$ cat config.mk
export PLATFORM = ihp-sg13g2
export DESIGN_NAME = subleq_mem_arb
export DESIGN_NICKNAME = d
export VERILOG_FILES = /design/src/rtl/subleq_mem_arb.sv
export SDC_FILE = /design/constraint.sdc
export NUM_CORES = 1
export LEC_CHECK = 0
export ABC_AREA = 1
export BUFFER_PORTS_ARGS = -buffer_cell sg13g2_buf_1
export CAP_MARGIN = 10
export CORE_ASPECT_RATIO = 0.75
export CORE_MARGIN = 22
export CORE_UTILIZATION = 25
export CTS_CLUSTER_DIAMETER = 50
export DETAILED_ROUTE_END_ITERATION = 6
export GPL_ROUTABILITY_DRIVEN = 0
export PLACE_DENSITY = 0.82
export SLEW_MARGIN = 20
export SYNTH_ARGS = -nofsm -noshare
export SYNTH_HDL_FRONTEND = slang
export SYNTH_SLANG_ARGS = --single-unit
$ cat constraint.sdc
create_clock -name clk -period 0.8 [get_ports clk]
set_clock_uncertainty 0.05 [all_clocks]
set_input_delay 0.04 -clock clk [delete_from_list [all_inputs] [get_ports clk]]
set_output_delay 0.04 -clock clk [all_outputs]
set_load 0.005 [all_outputs]
$ cat src/rtl/subleq_mem_arb.sv
// Round-robin arbiter sharing the single-port SUBLEQ memory between the core (port 0)
// and the loader/debug port (port 1); read data returns to the requester one cycle later.
module subleq_mem_arb #(
  parameter int unsigned AW = 10,
  parameter int unsigned DW = 64
) (
  input  logic          clk,
  input  logic          rst,
  input  logic          c_req,
  input  logic          c_we,
  input  logic [AW-1:0] c_addr,
  input  logic [DW-1:0] c_wdata,
  output logic          c_gnt,
  output logic          c_rvalid,
  output logic [DW-1:0] c_rdata,
  input  logic          l_req,
  input  logic          l_we,
  input  logic [AW-1:0] l_addr,
  input  logic [DW-1:0] l_wdata,
  output logic          l_gnt,
  output logic          l_rvalid,
  output logic [DW-1:0] l_rdata,
  input  logic          l_lock,
  output logic          mem_en,
  output logic          mem_we,
  output logic [AW-1:0] mem_addr,
  output logic [DW-1:0] mem_wdata,
  input  logic [DW-1:0] mem_rdata
);

  typedef enum logic {
    PORT_CORE = 1'b0,
    PORT_LDR  = 1'b1
  } port_e;

  port_e last_q, last_d;
  port_e rd_port_q, rd_port_d;
  logic  rd_pend_q, rd_pend_d;

  always_comb begin
    c_gnt = 1'b0;
    l_gnt = 1'b0;
    if (rst) begin
      if (c_req && l_req) begin
        // Lock pins priority to the loader; otherwise the port not served last wins.
        if (l_lock || last_q == PORT_CORE) l_gnt = 1'b1;
        else                               c_gnt = 1'b1;
      end else begin
        c_gnt = c_req;
        l_gnt = l_req;
      end
    end
  end

  always_comb begin
    mem_en    = c_gnt | l_gnt;
    mem_we    = 1'b0;
    mem_addr  = '0;
    mem_wdata = '0;
    if (l_gnt) begin
      mem_we    = l_we;
      mem_addr  = l_addr;
      mem_wdata = l_wdata;
    end else if (c_gnt) begin
      mem_we    = c_we;
      mem_addr  = c_addr;
      mem_wdata = c_wdata;
    end
  end

  always_comb begin
    last_d    = last_q;
    rd_port_d = rd_port_q;
    rd_pend_d = mem_en & ~mem_we;
    if (l_gnt) begin
      last_d    = PORT_LDR;
      rd_port_d = PORT_LDR;
    end else if (c_gnt) begin
      last_d    = PORT_CORE;
      rd_port_d = PORT_CORE;
    end
  end

  always_ff @(posedge clk) begin
    if (!rst) begin
      last_q    <= PORT_LDR;
      rd_pend_q <= 1'b0;
      rd_port_q <= PORT_CORE;
    end else begin
      last_q    <= last_d;
      rd_pend_q <= rd_pend_d;
      rd_port_q <= rd_port_d;
    end
  end

  // A read in flight when reset asserts must not surface during the reset cycle.
  assign c_rvalid = rst & rd_pend_q & (rd_port_q == PORT_CORE);
  assign l_rvalid = rst & rd_pend_q & (rd_port_q == PORT_LDR);
  assign c_rdata  = mem_rdata;
  assign l_rdata  = mem_rdata;

endmodule
# Yosys cells after proc, flatten, opt, wreduce, memory -nomap -nowiden
# Index checks and enable logic that the tools add are counted.
[totals] ff_bits=3 inputBits=219 out_inout_bits=208 wordCells=30
[op_classes] mux=14 n_bitwise=9 reduce_logical=4
[op_table] op="2-to-1 mux 64 bit" n=2
[op_table] op="2-to-1 mux 10 bit" n=2
[op_table] op="2-to-1 mux 1 bit" n=10
[op_table] op="bitwise AND 1 bit" n=4
[op_table] op="inverter 1 bit" n=4
[op_table] op="nonzero test 2 bit" n=1
[op_table] op="OR reduction 2 bit" n=1
[op_table] op="logical AND 1 bit" n=1
[op_table] op="logical OR 1 bit" n=1
[op_table] op="bitwise OR 1 bit" n=1

# Logic depth before layout (Yosys ltp)
# Gate-level depths: netlist of run 1.
[depth] depth_word=9 depth_mapped=7 depth_no_buf=6

# Worst setup path before layout of run 1
# OpenSTA, ideal clock, no wires.
[synth_timing] path_type="register to register" startpoint="register last_q" endpoint="register last_q" setup_ns=0.123 arrival_ns=0.611 t_required_ns=0.627 path_slack_ns=0.015 path_stages_with_launch=6 n_path_buf=2 period_less_slack_ns=0.785 cell_sequence="dfrbpq_1 -> nand3_1 -> nand2_2 -> buf_8 -> buf_4 -> o21ai_1"
[synth_via] elab_chain_cells=6 elab_cells_between_ends=9 cone_classes="mux (6); bitwise (1); reduce/logical (2)"
[synth_lines] element="from (decl)" line="36" source="port_e last_q, last_d;"
[synth_lines] element="from (signal assigned)" line="90" source="last_q <= last_d;"
[synth_lines] element="inverter 1 bit (*)" line="46" source="if (l_lock || last_q == PORT_CORE) l_gnt = 1'b1;"
[synth_lines] element="logical OR 1 bit (*)" line="46"
[synth_lines] element="2-to-1 mux 1 bit" line="46"
[synth_lines] element="2-to-1 mux 1 bit" line="44" source="if (c_req && l_req) begin"
[synth_lines] element="2-to-1 mux 1 bit" line="43" source="if (rst) begin"
[synth_lines] element="OR reduction 2 bit (no source line)"
# Mark *: on every way between the ends. The rest lies on a longest branch, timed or not.
# A chain may end at the register's enable or synchronous reset.

# Final worst setup path of run 1
[layout_timing] startpoint="register last_q" endpoint="output port mem_wdata[37]"
[layout_via] elab_chain_cells=7 elab_cells_between_ends=10 cone_classes="mux (8); bitwise (1); reduce/logical (1)"
[layout_lines] element="inverter 1 bit (*)" line="46"
[layout_lines] element="logical OR 1 bit (*)" line="46"
[layout_lines] element="2-to-1 mux 1 bit" line="46"
[layout_lines] element="2-to-1 mux 1 bit" line="44"
[layout_lines] element="2-to-1 mux 1 bit" line="43"
[layout_lines] element="2-to-1 mux 64 bit" line="64" source="end else if (c_gnt) begin"
[layout_lines] element="2-to-1 mux 64 bit (*)" line="60" source="if (l_gnt) begin"
[layout_lines] element="to (decl)" line="27" source="output logic [DW-1:0] mem_wdata,"
# Marks and branches as above.

==> impl_metrics.tcl, run 1 <==
set metrics [dict create \
    reg2reg_from "last_q$_SDFFE_PP1P_" \
    postRouteAntennaNets 0 \
    p_int_mw 0.950 \
    synth-simple-area-share_pct 21.4 \
    ir_drop_mv 5.66 \
    tns_ps -19680 \
    mostFrequentLayoutCell "buf_1" \
    crit_path_top_delay_cell "dfrbpq_2" \
    clock_path_buffers 2 \
    synth_comb_area_leader "buffers and inverters" \
    rows 25 \
    regToRegSetupSlack_ps -100 \
    fp.coreArea_um2 12200 \
    instances_no_fill 547 \
    final_nets 767 \
    grt_pass1_wl_um 20000 \
    cpMostUsedCell "buf_16" \
    clock_latency_ps 160 \
    drc 0 \
    wl_per_cell_um 28.2 \
    slew_violations 0 \
    clockPowerShare_pct 14.0 \
    final-setup-viol-count 79 \
    overflow 0 \
    ys_types 16 \
    grt_max_degree 9 \
    max_freq_mhz 871 \
    wl_um 15500 \
    ys.warnings.count 1 \
    dpl.hpwl_um 13200 \
    cts_tree "built" \
    start_util_pct 25.6 \
    power_switching_mw 0.501 \
    synth_mux_area_share_pct 0 \
    h-tree-depth 1 \
    numCtsBuffers 3 \
    drt-initial-drc-count 151 \
    synth_xor_area_share_pct 0 \
    worstPathRequired_ps 710 \
    vias_per_cell 4.63 \
    grt.metal3_usage_pct 15.5 \
    worstSetupPathType "reg2out" \
    hp-start "mem_rdata[49]" \
    post-route-period-util_pct 143 \
    p_seq_share_pct 15.1 \
    routed-wl-metal4_um 210 \
    startpoint "last_q$_SDFFE_PP1P_" \
    gr-usage-metal2_pct 14.3 \
    max_cap_violations 0 \
    drive_gt1_share_pct 30.9 \
    switching_share_pct 34.5 \
    synth_area_per_cell_um2 7.90 \
    layout_common_cells "182 x buf_1, 79 x inv_1, 76 x o21ai_1" \
    ys_ff_latch 3 \
    dr.pass1.iters 4 \
    synth_cells 394 \
    cp-end-kind "output port" \
    utilization_pct 44.6 \
    fillers 767 \
    diodes 0 \
    hold_viol 0 \
    clkTransAtPathRegs_ps 30 \
    grtUsagemetal4_pct 0.0191 \
    cts_num_sinks 3 \
    syn-cell-area_um2 3110 \
    startpoint_type "register" \
    placedCellCount 533 \
    hold_class "in2out" \
    die_x_um 173 \
    grt.total_usage_pct 7.54 \
    worstMarginPinSlew_ps 124 \
    taps 0 \
    synth_compound_area_share_pct 22.6 \
    rsz0062_at_grt "true" \
    status "complete, but fails checks" \
    io_buffer_count 234 \
    hold_ws_ps 30.0 \
    preCtsSetupSlack_ps -215 \
    grt.busiest_layer "Metal3" \
    seq_area_frac_synth_pct 4.72 \
    worstPathArrival_ps 1060 \
    area_delta_synth_final_pct 74.2 \
    power_density_nw_per_um2 268 \
    violations "negative setup slack" \
    max_slew_margin_pct 95.0 \
    antenna_found_initial 0 \
    crit_fanout 8 \
    die_area_um2 24300 \
    wl_metal3_um 8280 \
    crit_path_cell_trace "nand2_2, a21oi_2, buf_8, buf_16, buf_16, nand2_1, o21ai_1, buf_2" \
    drv_fanout 0 \
    worst_slack_ps -348 \
    grt_pass1_vias 2636 \
    wl_metal2_um 6960 \
    p_leak_nw 474 \
    fp.dieH_um 141 \
    p_comb_share_pct 70.9 \
    clock-root-buffer "buf_4" \
    vias 2534 \
    ios 427 \
    crit_path_max_incr_delay_ps 190 \
    fin_crit_ps 1150 \
]
==> critical path: cells and delay by family (launching register included) <==
family          cells  cell delay, ps
buf+inv             4             380
flops               1             190
compound gates      2             190
simple gates        2             120
==> cells in the mapped netlist <==
master	instances	area, um^2
buf_1	130	943
inv_1	79	430
nand2_1	79	573
o21ai_1	76	689
buf_2	6	54.4
buf_4	4	58.1
buf_8	4	94.3
dfrbpq_1	3	147
nand2_2	3	32.7
nand3_1	3	27.2
nor2_1	2	14.5
a21oi_2	1	14.5
inv_2	1	7.26
nor2b_1	1	9.07
nor3_1	1	9.07
tiehi	1	7.26
==> stage by stage <==
step	power, mW	instance area (um^2)
after floorplan	0.636	3130
after global placement	0.923	4250
after detailed placement	0.935	4260
after CTS	1.23	4620
after global routing	1.55	5420
final	1.45	5420
==> power by group through the flow <==
stage / Sequential [mW] / Combinational, mW / Clock, mW
after floorplan: 0.219 / 0.418 / 0
after global placement: 0.219 / 0.704 / 0
after detailed placement: 0.219 / 0.715 / 0
after CTS: 0.219 / 0.806 / 0.202
after global routing: 0.219 / 1.11 / 0.220
final: 0.219 / 1.03 / 0.203
==> logic make-up (layout without fill, tap and decap cells) <==
kind of cell	Yosys count	in the layout
buffers and inverters	224	375
and+or+nand+nor	89	89
other	1	3
DFF	3	3
AOI/OAI and AO/OA	77	77
==> flip-flops by register name, indices dropped and copies added (netlist names) <==
register   flops
last_q         1
rd_pend_q      1
rd_port_q      1
==> layout make-up <==
type	count	area (um^2)	share of cell area [%]
timing repair buffer	291	3200	59.0
sequential	3	149	2.75
inverter	80	450	8.30
clock inverter	1	5.44	0.100
tie	3	21.8	0.402
multi-input combinational	166	1550	28.6
clock buffer	3	43.5	0.803
==> path summary, 6_finish.rpt <==
kind / end / cells past startpoint
max reg2reg: last_q$_SDFFE_PP1P_ / 6
min: c_rdata[49] / 0
min reg2reg: rd_port_q$_SDFFE_PN0P_ / 2
max: mem_wdata[37] / 8
==> routing by layer <==
metal | share of wire, % | up-vias
Metal3 | 54 | 33
Metal4 | 1.4 | 0
Metal1 | - | 1347
Metal5 | 0 | -
Metal2 | 45 | 1154
==> timing repair <==
action	CTS	global route
pin swaps	2	6
hold buffers	0	0
cloned	0	0
setup endpoints to repair	78	79
resized for setup	53	130
setup buffers	3	10
Power figures use the tool's default switching activity.
==> run 2: changes to the inputs <==
--- a/config.mk
+++ b/config.mk
@@ -14,6 +14,7 @@
 export CTS_CLUSTER_DIAMETER = 50
 export DETAILED_ROUTE_END_ITERATION = 6
 export GPL_ROUTABILITY_DRIVEN = 0
+export HOLD_SLACK_MARGIN = 0.15
 export PLACE_DENSITY = 0.82
 export SLEW_MARGIN = 20
 export SYNTH_ARGS = -nofsm -noshare
==> impl_metrics.tcl, run 2 (synthesized netlist as in run 1, its figures left out) <==
set metrics [dict create \
    drc 0 \
    clock_path_buffers 2 \
    power_density_nw_per_um2 270 \
    worst_slack_ps -302 \
    preCtsSetupSlack_ps -215 \
    final-setup-viol-count 80 \
    layout_common_cells "180 x buf_1, 79 x inv_1, 76 x o21ai_1" \
    worstMarginPinSlew_ps 142 \
    status "complete, but fails checks" \
    final_nets 829 \
    instances_no_fill 609 \
    rsz0062_at_grt "true" \
    grt_pass1_vias 2924 \
    start_util_pct 25.6 \
    h-tree-depth 1 \
    drv_fanout 0 \
    wl_um 20300 \
    slew_violations 0 \
    dr.pass1.iters 4 \
    diodes 0 \
    grt_pass1_wl_um 26100 \
    taps 0 \
    violations "negative setup slack" \
    cp-end-kind "output port" \
    vias_per_cell 4.93 \
    die_area_um2 24300 \
    mostFrequentLayoutCell "buf_1" \
    hp-start "rst" \
    numCtsBuffers 3 \
    vias 3001 \
    fp.dieH_um 141 \
    reg_top3 "last_q x1, rd_pend_q x1, rd_port_q x1" \
    worstSetupPathType "reg2out" \
    hold_viol 0 \
    max_cap_violations 0 \
    io_buffer_count 234 \
    worstPathRequired_ps 710 \
    p_leak_nw 436 \
    postRouteAntennaNets 0 \
    clkTransAtPathRegs_ps 30 \
    postPlaceCellArea_um2 4260 \
    fp.coreArea_um2 12200 \
    rows 25 \
    utilization_pct 52.3 \
    tns_ps -18790 \
    die_x_um 173 \
    area_delta_synth_final_pct 104 \
    worstPathArrival_ps 1010 \
    reg2reg_from "last_q$_SDFFE_PP1P_" \
    overflow 0 \
    hold_class "in2reg" \
    stdcell_area_um2 6350 \
    max_slew_margin_pct 94.3 \
    antenna_found_initial 0 \
    grt_max_degree 9 \
    startpoint_type "register" \
    grt.total_usage_pct 10.2 \
    cts_num_sinks 3 \
    max_freq_mhz 908 \
    cts_tree "built" \
    dpl.hpwl_um 13200 \
    drt-initial-drc-count 167 \
    fin_crit_ps 1100 \
    clock_latency_ps 160 \
    total_power_mw 1.72 \
    wl_per_cell_um 33.3 \
    drive_gt1_share_pct 25.9 \
    ios 427 \
    ir_drop_mv 7.84 \
    post-route-period-util_pct 138 \
    startpoint "last_q$_SDFFE_PP1P_" \
    hold_ws_ps 157 \
    placedCellCount 533 \
    clock-root-buffer "buf_4" \
    crit_fanout 8 \
]
==> run 2: cell types whose count changed in the layout (fill, tap and decap cells not counted), sizes merged <==
cell         before  now
buf             294  291
dlygate4sd3       0   65
==> run 2: report_power, final <==
part / switching, mW / internal, mW
clock network: 0.0603 / 0.140
logic: 0.550 / 0.748
registers: 0.00446 / 0.215
==> run 2: layout make-up <==
class,instances,area [um^2]
Fill cell,699,5800
Timing Repair Buffer,353,4170
Multi-Input combinational cell,166,1520
Inverter,80,450
Sequential cell,3,149
Clock buffer,3,43.5
Tie cell,3,21.8
Clock inverter,1,5.44
==> run 2: critical path: stages, from the launching register on <==
cell and delay (ps):
dfrbpq_2 190, nand2_2 60, a21oi_2 110, buf_8 120, buf_16 70, buf_16 70
nand2_2 40, o21ai_1 60, buf_2 120
==> run 2: timing repair <==
item | 4_1_cts | 5_1_grt
setup buffers | 3 | 10
hold buffers | 65 | 0
endpoints found under the hold margin | 129 | 0
setup endpoints to repair | 78 | 79
pin swaps | 2 | 9
resized for setup | 53 | 122
==> run 2: path summary, 6_finish.rpt <==
check	end	slack, ps	cells after the start
min reg2reg	rd_port_q$_SDFFE_PN0P_	290	2
max reg2reg	last_q$_SDFFE_PP1P_	-80	6
min	rd_port_q$_SDFFE_PN0P_	160	4
max	mem_wdata[0]	-300	8
==> run 2: layer usage <==
metal | share of wire [%] | up-vias | GRT usage [%] | wire length [um]
Metal1 | - | 1474 | - | -
Metal2 | 54 | 1422 | 25.3 | 10900
Metal3 | 43 | 103 | 16.5 | 8760
Metal4 | 3.0 | 2 | 0.0764 | 616
Metal5 | 0.034 | - | 0 | 7
==> run 3: changes to the inputs <==
--- a/config.mk
+++ b/config.mk
@@ -5,12 +5,11 @@
 export SDC_FILE = /design/constraint.sdc
 export NUM_CORES = 1
 export LEC_CHECK = 0
-export ABC_AREA = 1
 export BUFFER_PORTS_ARGS = -buffer_cell sg13g2_buf_1
 export CAP_MARGIN = 10
 export CORE_ASPECT_RATIO = 0.75
 export CORE_MARGIN = 22
-export CORE_UTILIZATION = 25
+export CORE_UTILIZATION = 26
 export CTS_CLUSTER_DIAMETER = 50
 export DETAILED_ROUTE_END_ITERATION = 6
 export GPL_ROUTABILITY_DRIVEN = 0
==> impl_metrics.tcl, run 3 <==
set metrics [dict create \
    syn-cell-area_um2 3360 \
    area_delta_synth_final_pct 85.1 \
    preCtsSetupSlack_ps -306 \
    vias 3271 \
    postRouteAntennaNets 0 \
    dpl.hpwl_um 13500 \
    cp-end-kind "output port" \
    drv_fanout 0 \
    startpoint_type "register" \
    reg_top3 "last_q x1, rd_pend_q x1, rd_port_q x1" \
    rsz0062_at_grt "true" \
    tns_ps -18290 \
    clkTransAtPathRegs_ps 30 \
    seq_area_frac_synth_pct 4.38 \
    wl_per_cell_um 32.7 \
    ys.flop_type "dfrbpq_1" \
    synth_area_per_cell_um2 8.37 \
    dr.pass1.iters 4 \
    start_util_pct 27.1 \
    antenna_found_initial 0 \
    fp.dieH_um 142 \
    stdcell_area_um2 6210 \
    diodes 0 \
    taps 0 \
    drt-initial-drc-count 191 \
    slew_violations 0 \
    grt_pass1_vias 3228 \
    final-setup-viol-count 80 \
    synth_area_leaders "buf_1 28%, nand3_1 21%, o21ai_1 21%, inv_1 12%, dfrbpq_1 4.4%" \
    power_density_nw_per_um2 269 \
    startpoint "last_q$_SDFFE_PP1P_" \
    regToRegSetupSlack_ps -140 \
    yosysMostFrequentCell "buf_1" \
    multiInputGateArea_um2 1520 \
    die_x_um 175 \
    wl_um 20200 \
    seq_area_um2 149 \
    ys_types 17 \
    worstPathRequired_ps 710 \
    ys_ff_latch 3 \
    cts_tree "built" \
    max_slew_margin_pct 93.1 \
    postPlaceCellArea_um2 4570 \
    grt_max_degree 9 \
    p_leak_nw 447 \
    overflow 0 \
    worstMarginPinSlew_ps 173 \
    hold_class "in2reg" \
    clock-root-buffer "buf_4" \
    violations "negative setup slack" \
    post-route-period-util_pct 136 \
    ff2ff_path_depth 6 \
    cts_num_sinks 3 \
    h-tree-depth 1 \
    hold_viol 0 \
    worst_slack_ps -285 \
    status "complete, but fails checks" \
    final_nets 838 \
    grt_pass1_wl_um 26800 \
    clock_latency_ps 160 \
    ir_drop_mv 3.58 \
    ios 427 \
    vias_per_cell 5.29 \
    grt.total_usage_pct 10.0 \
    layout_common_cells "195 x buf_1, 78 x inv_1, 76 x o21ai_1, 76 x nand3_1" \
    fp.coreArea_um2 12400 \
    worstPathArrival_ps 990 \
    endpoint "mem_wdata[36]" \
    hold_ws_ps 151 \
    ys.warnings.count 1 \
    max_freq_mhz 922 \
    worstSetupPathType "reg2out" \
    die_area_um2 24900 \
    mostFrequentLayoutCell "buf_1" \
    fillers 743 \
    timing.rr.end "last_q$_SDFFE_PP1P_" \
    synth_top_area_cell "buf_1" \
    synth_cells 401 \
    drc 0 \
    synth_common_cells "131 x buf_1, 77 x inv_1, 76 x nand3_1, 76 x o21ai_1, 15 x buf_2" \
    max_cap_violations 0 \
    rows 25 \
    reg2reg_from "last_q$_SDFFE_PP1P_" \
    io_buffer_count 234 \
    clock_path_buffers 2 \
    crit_fanout 8 \
    synth_top_area_share_pct 28.3 \
    drive_gt1_share_pct 17.8 \
    fin_crit_ps 1080 \
    numCtsBuffers 3 \
]
-- run 3: changes by cell type in the layout (fill, tap and decap cells not counted), moves of 2 or more --
cell           before  now
buf_2              74   67
nand2_2            43    0
buf_16             15    7
nand3_1             3   76
dlygate4sd3_1      65   67
buf_4               3   12
nand2_1            39    2
buf_8              19   21
nand2b_1            0    3
buf_1             180  195
-- run 3: where the power goes --
part / internal [mW] / switching [mW]
Clock: 0.140 / 0.0613
Combinational: 0.719 / 0.532
Sequential: 0.215 / 0.00552
Total: 1.07 / 0.599
-- run 3: worst min-delay path by stage --
stage | from | end | slack [ps] | cells after the start
floorplan | l_we | rd_pend_q$_SDFF_PN0_ | 70 | 1
detailed placement | mem_rdata[57] | c_rdata[57] | 30 | 0
finish | c_req | rd_pend_q$_SDFF_PN0_ | 150 | 3
global route | c_req | rd_pend_q$_SDFF_PN0_ | 170 | 3
global placement | mem_rdata[57] | c_rdata[57] | 30 | 0
CTS | c_req | rd_pend_q$_SDFF_PN0_ | 140 | 3
-- run 3: final cells by class --
type / count / area share, %
Timing Repair Buffer: 366 / 65.3
Multi-Input combinational cell: 165 / 24.4
Inverter: 77 / 6.74
Sequential cell: 3 / 2.39
Clock buffer: 3 / 0.701
Tie cell: 3 / 0.350
Clock inverter: 1 / 0.0876
-- run 3: repair_timing --
action | 4_1_cts | 5_1_grt
hold buffers | 67 | 0
pin swaps | 35 | 11
setup endpoints to repair | 80 | 80
setup buffers | 7 | 2
endpoints found under the hold margin | 130 | 0
gates resized for setup | 47 | 45
-- run 3: logic make-up after synthesis --
| logic type | synth area share (%) |
|---|---|
| AND/OR/NAND/NOR | 23.3 |
| AO/OA/AOI/OAI | 21.7 |
| buffers and inverters | 50.4 |
| other | 0.216 |
| flip-flops | 4.38 |
-- run 3: critical path: stages (launching register included) --
cell      delay, ps
dfrbpq_2        190
nand2b_1         50
a21o_2          160
buf_8           110
buf_8            90
o21ai_1         120
buf_2           120
-- run 3: metrics by stage --
stage / power, mW / utilization (%) / instances
after CTS: 1.58 / 48.3 / 617
after global routing: 1.79 / 50.2 / 618
after floorplan: 0.700 / - / 403
after detailed placement: 1.01 / 36.9 / 541
after global placement: 1.00 / 36.8 / 540
final: 1.67 / 50.2 / 618
-- run 3: per-layer routing --
| layer | up-vias | track usage [%] | routed length, um |
|---|---|---|---|
| Metal5 | - | 0 | 16 |
| Metal4 | 6 | 0 | 613 |
| Metal3 | 135 | 16.3 | 8910 |
| Metal2 | 1564 | 25.0 | 10700 |
| Metal1 | 1566 | - | - |
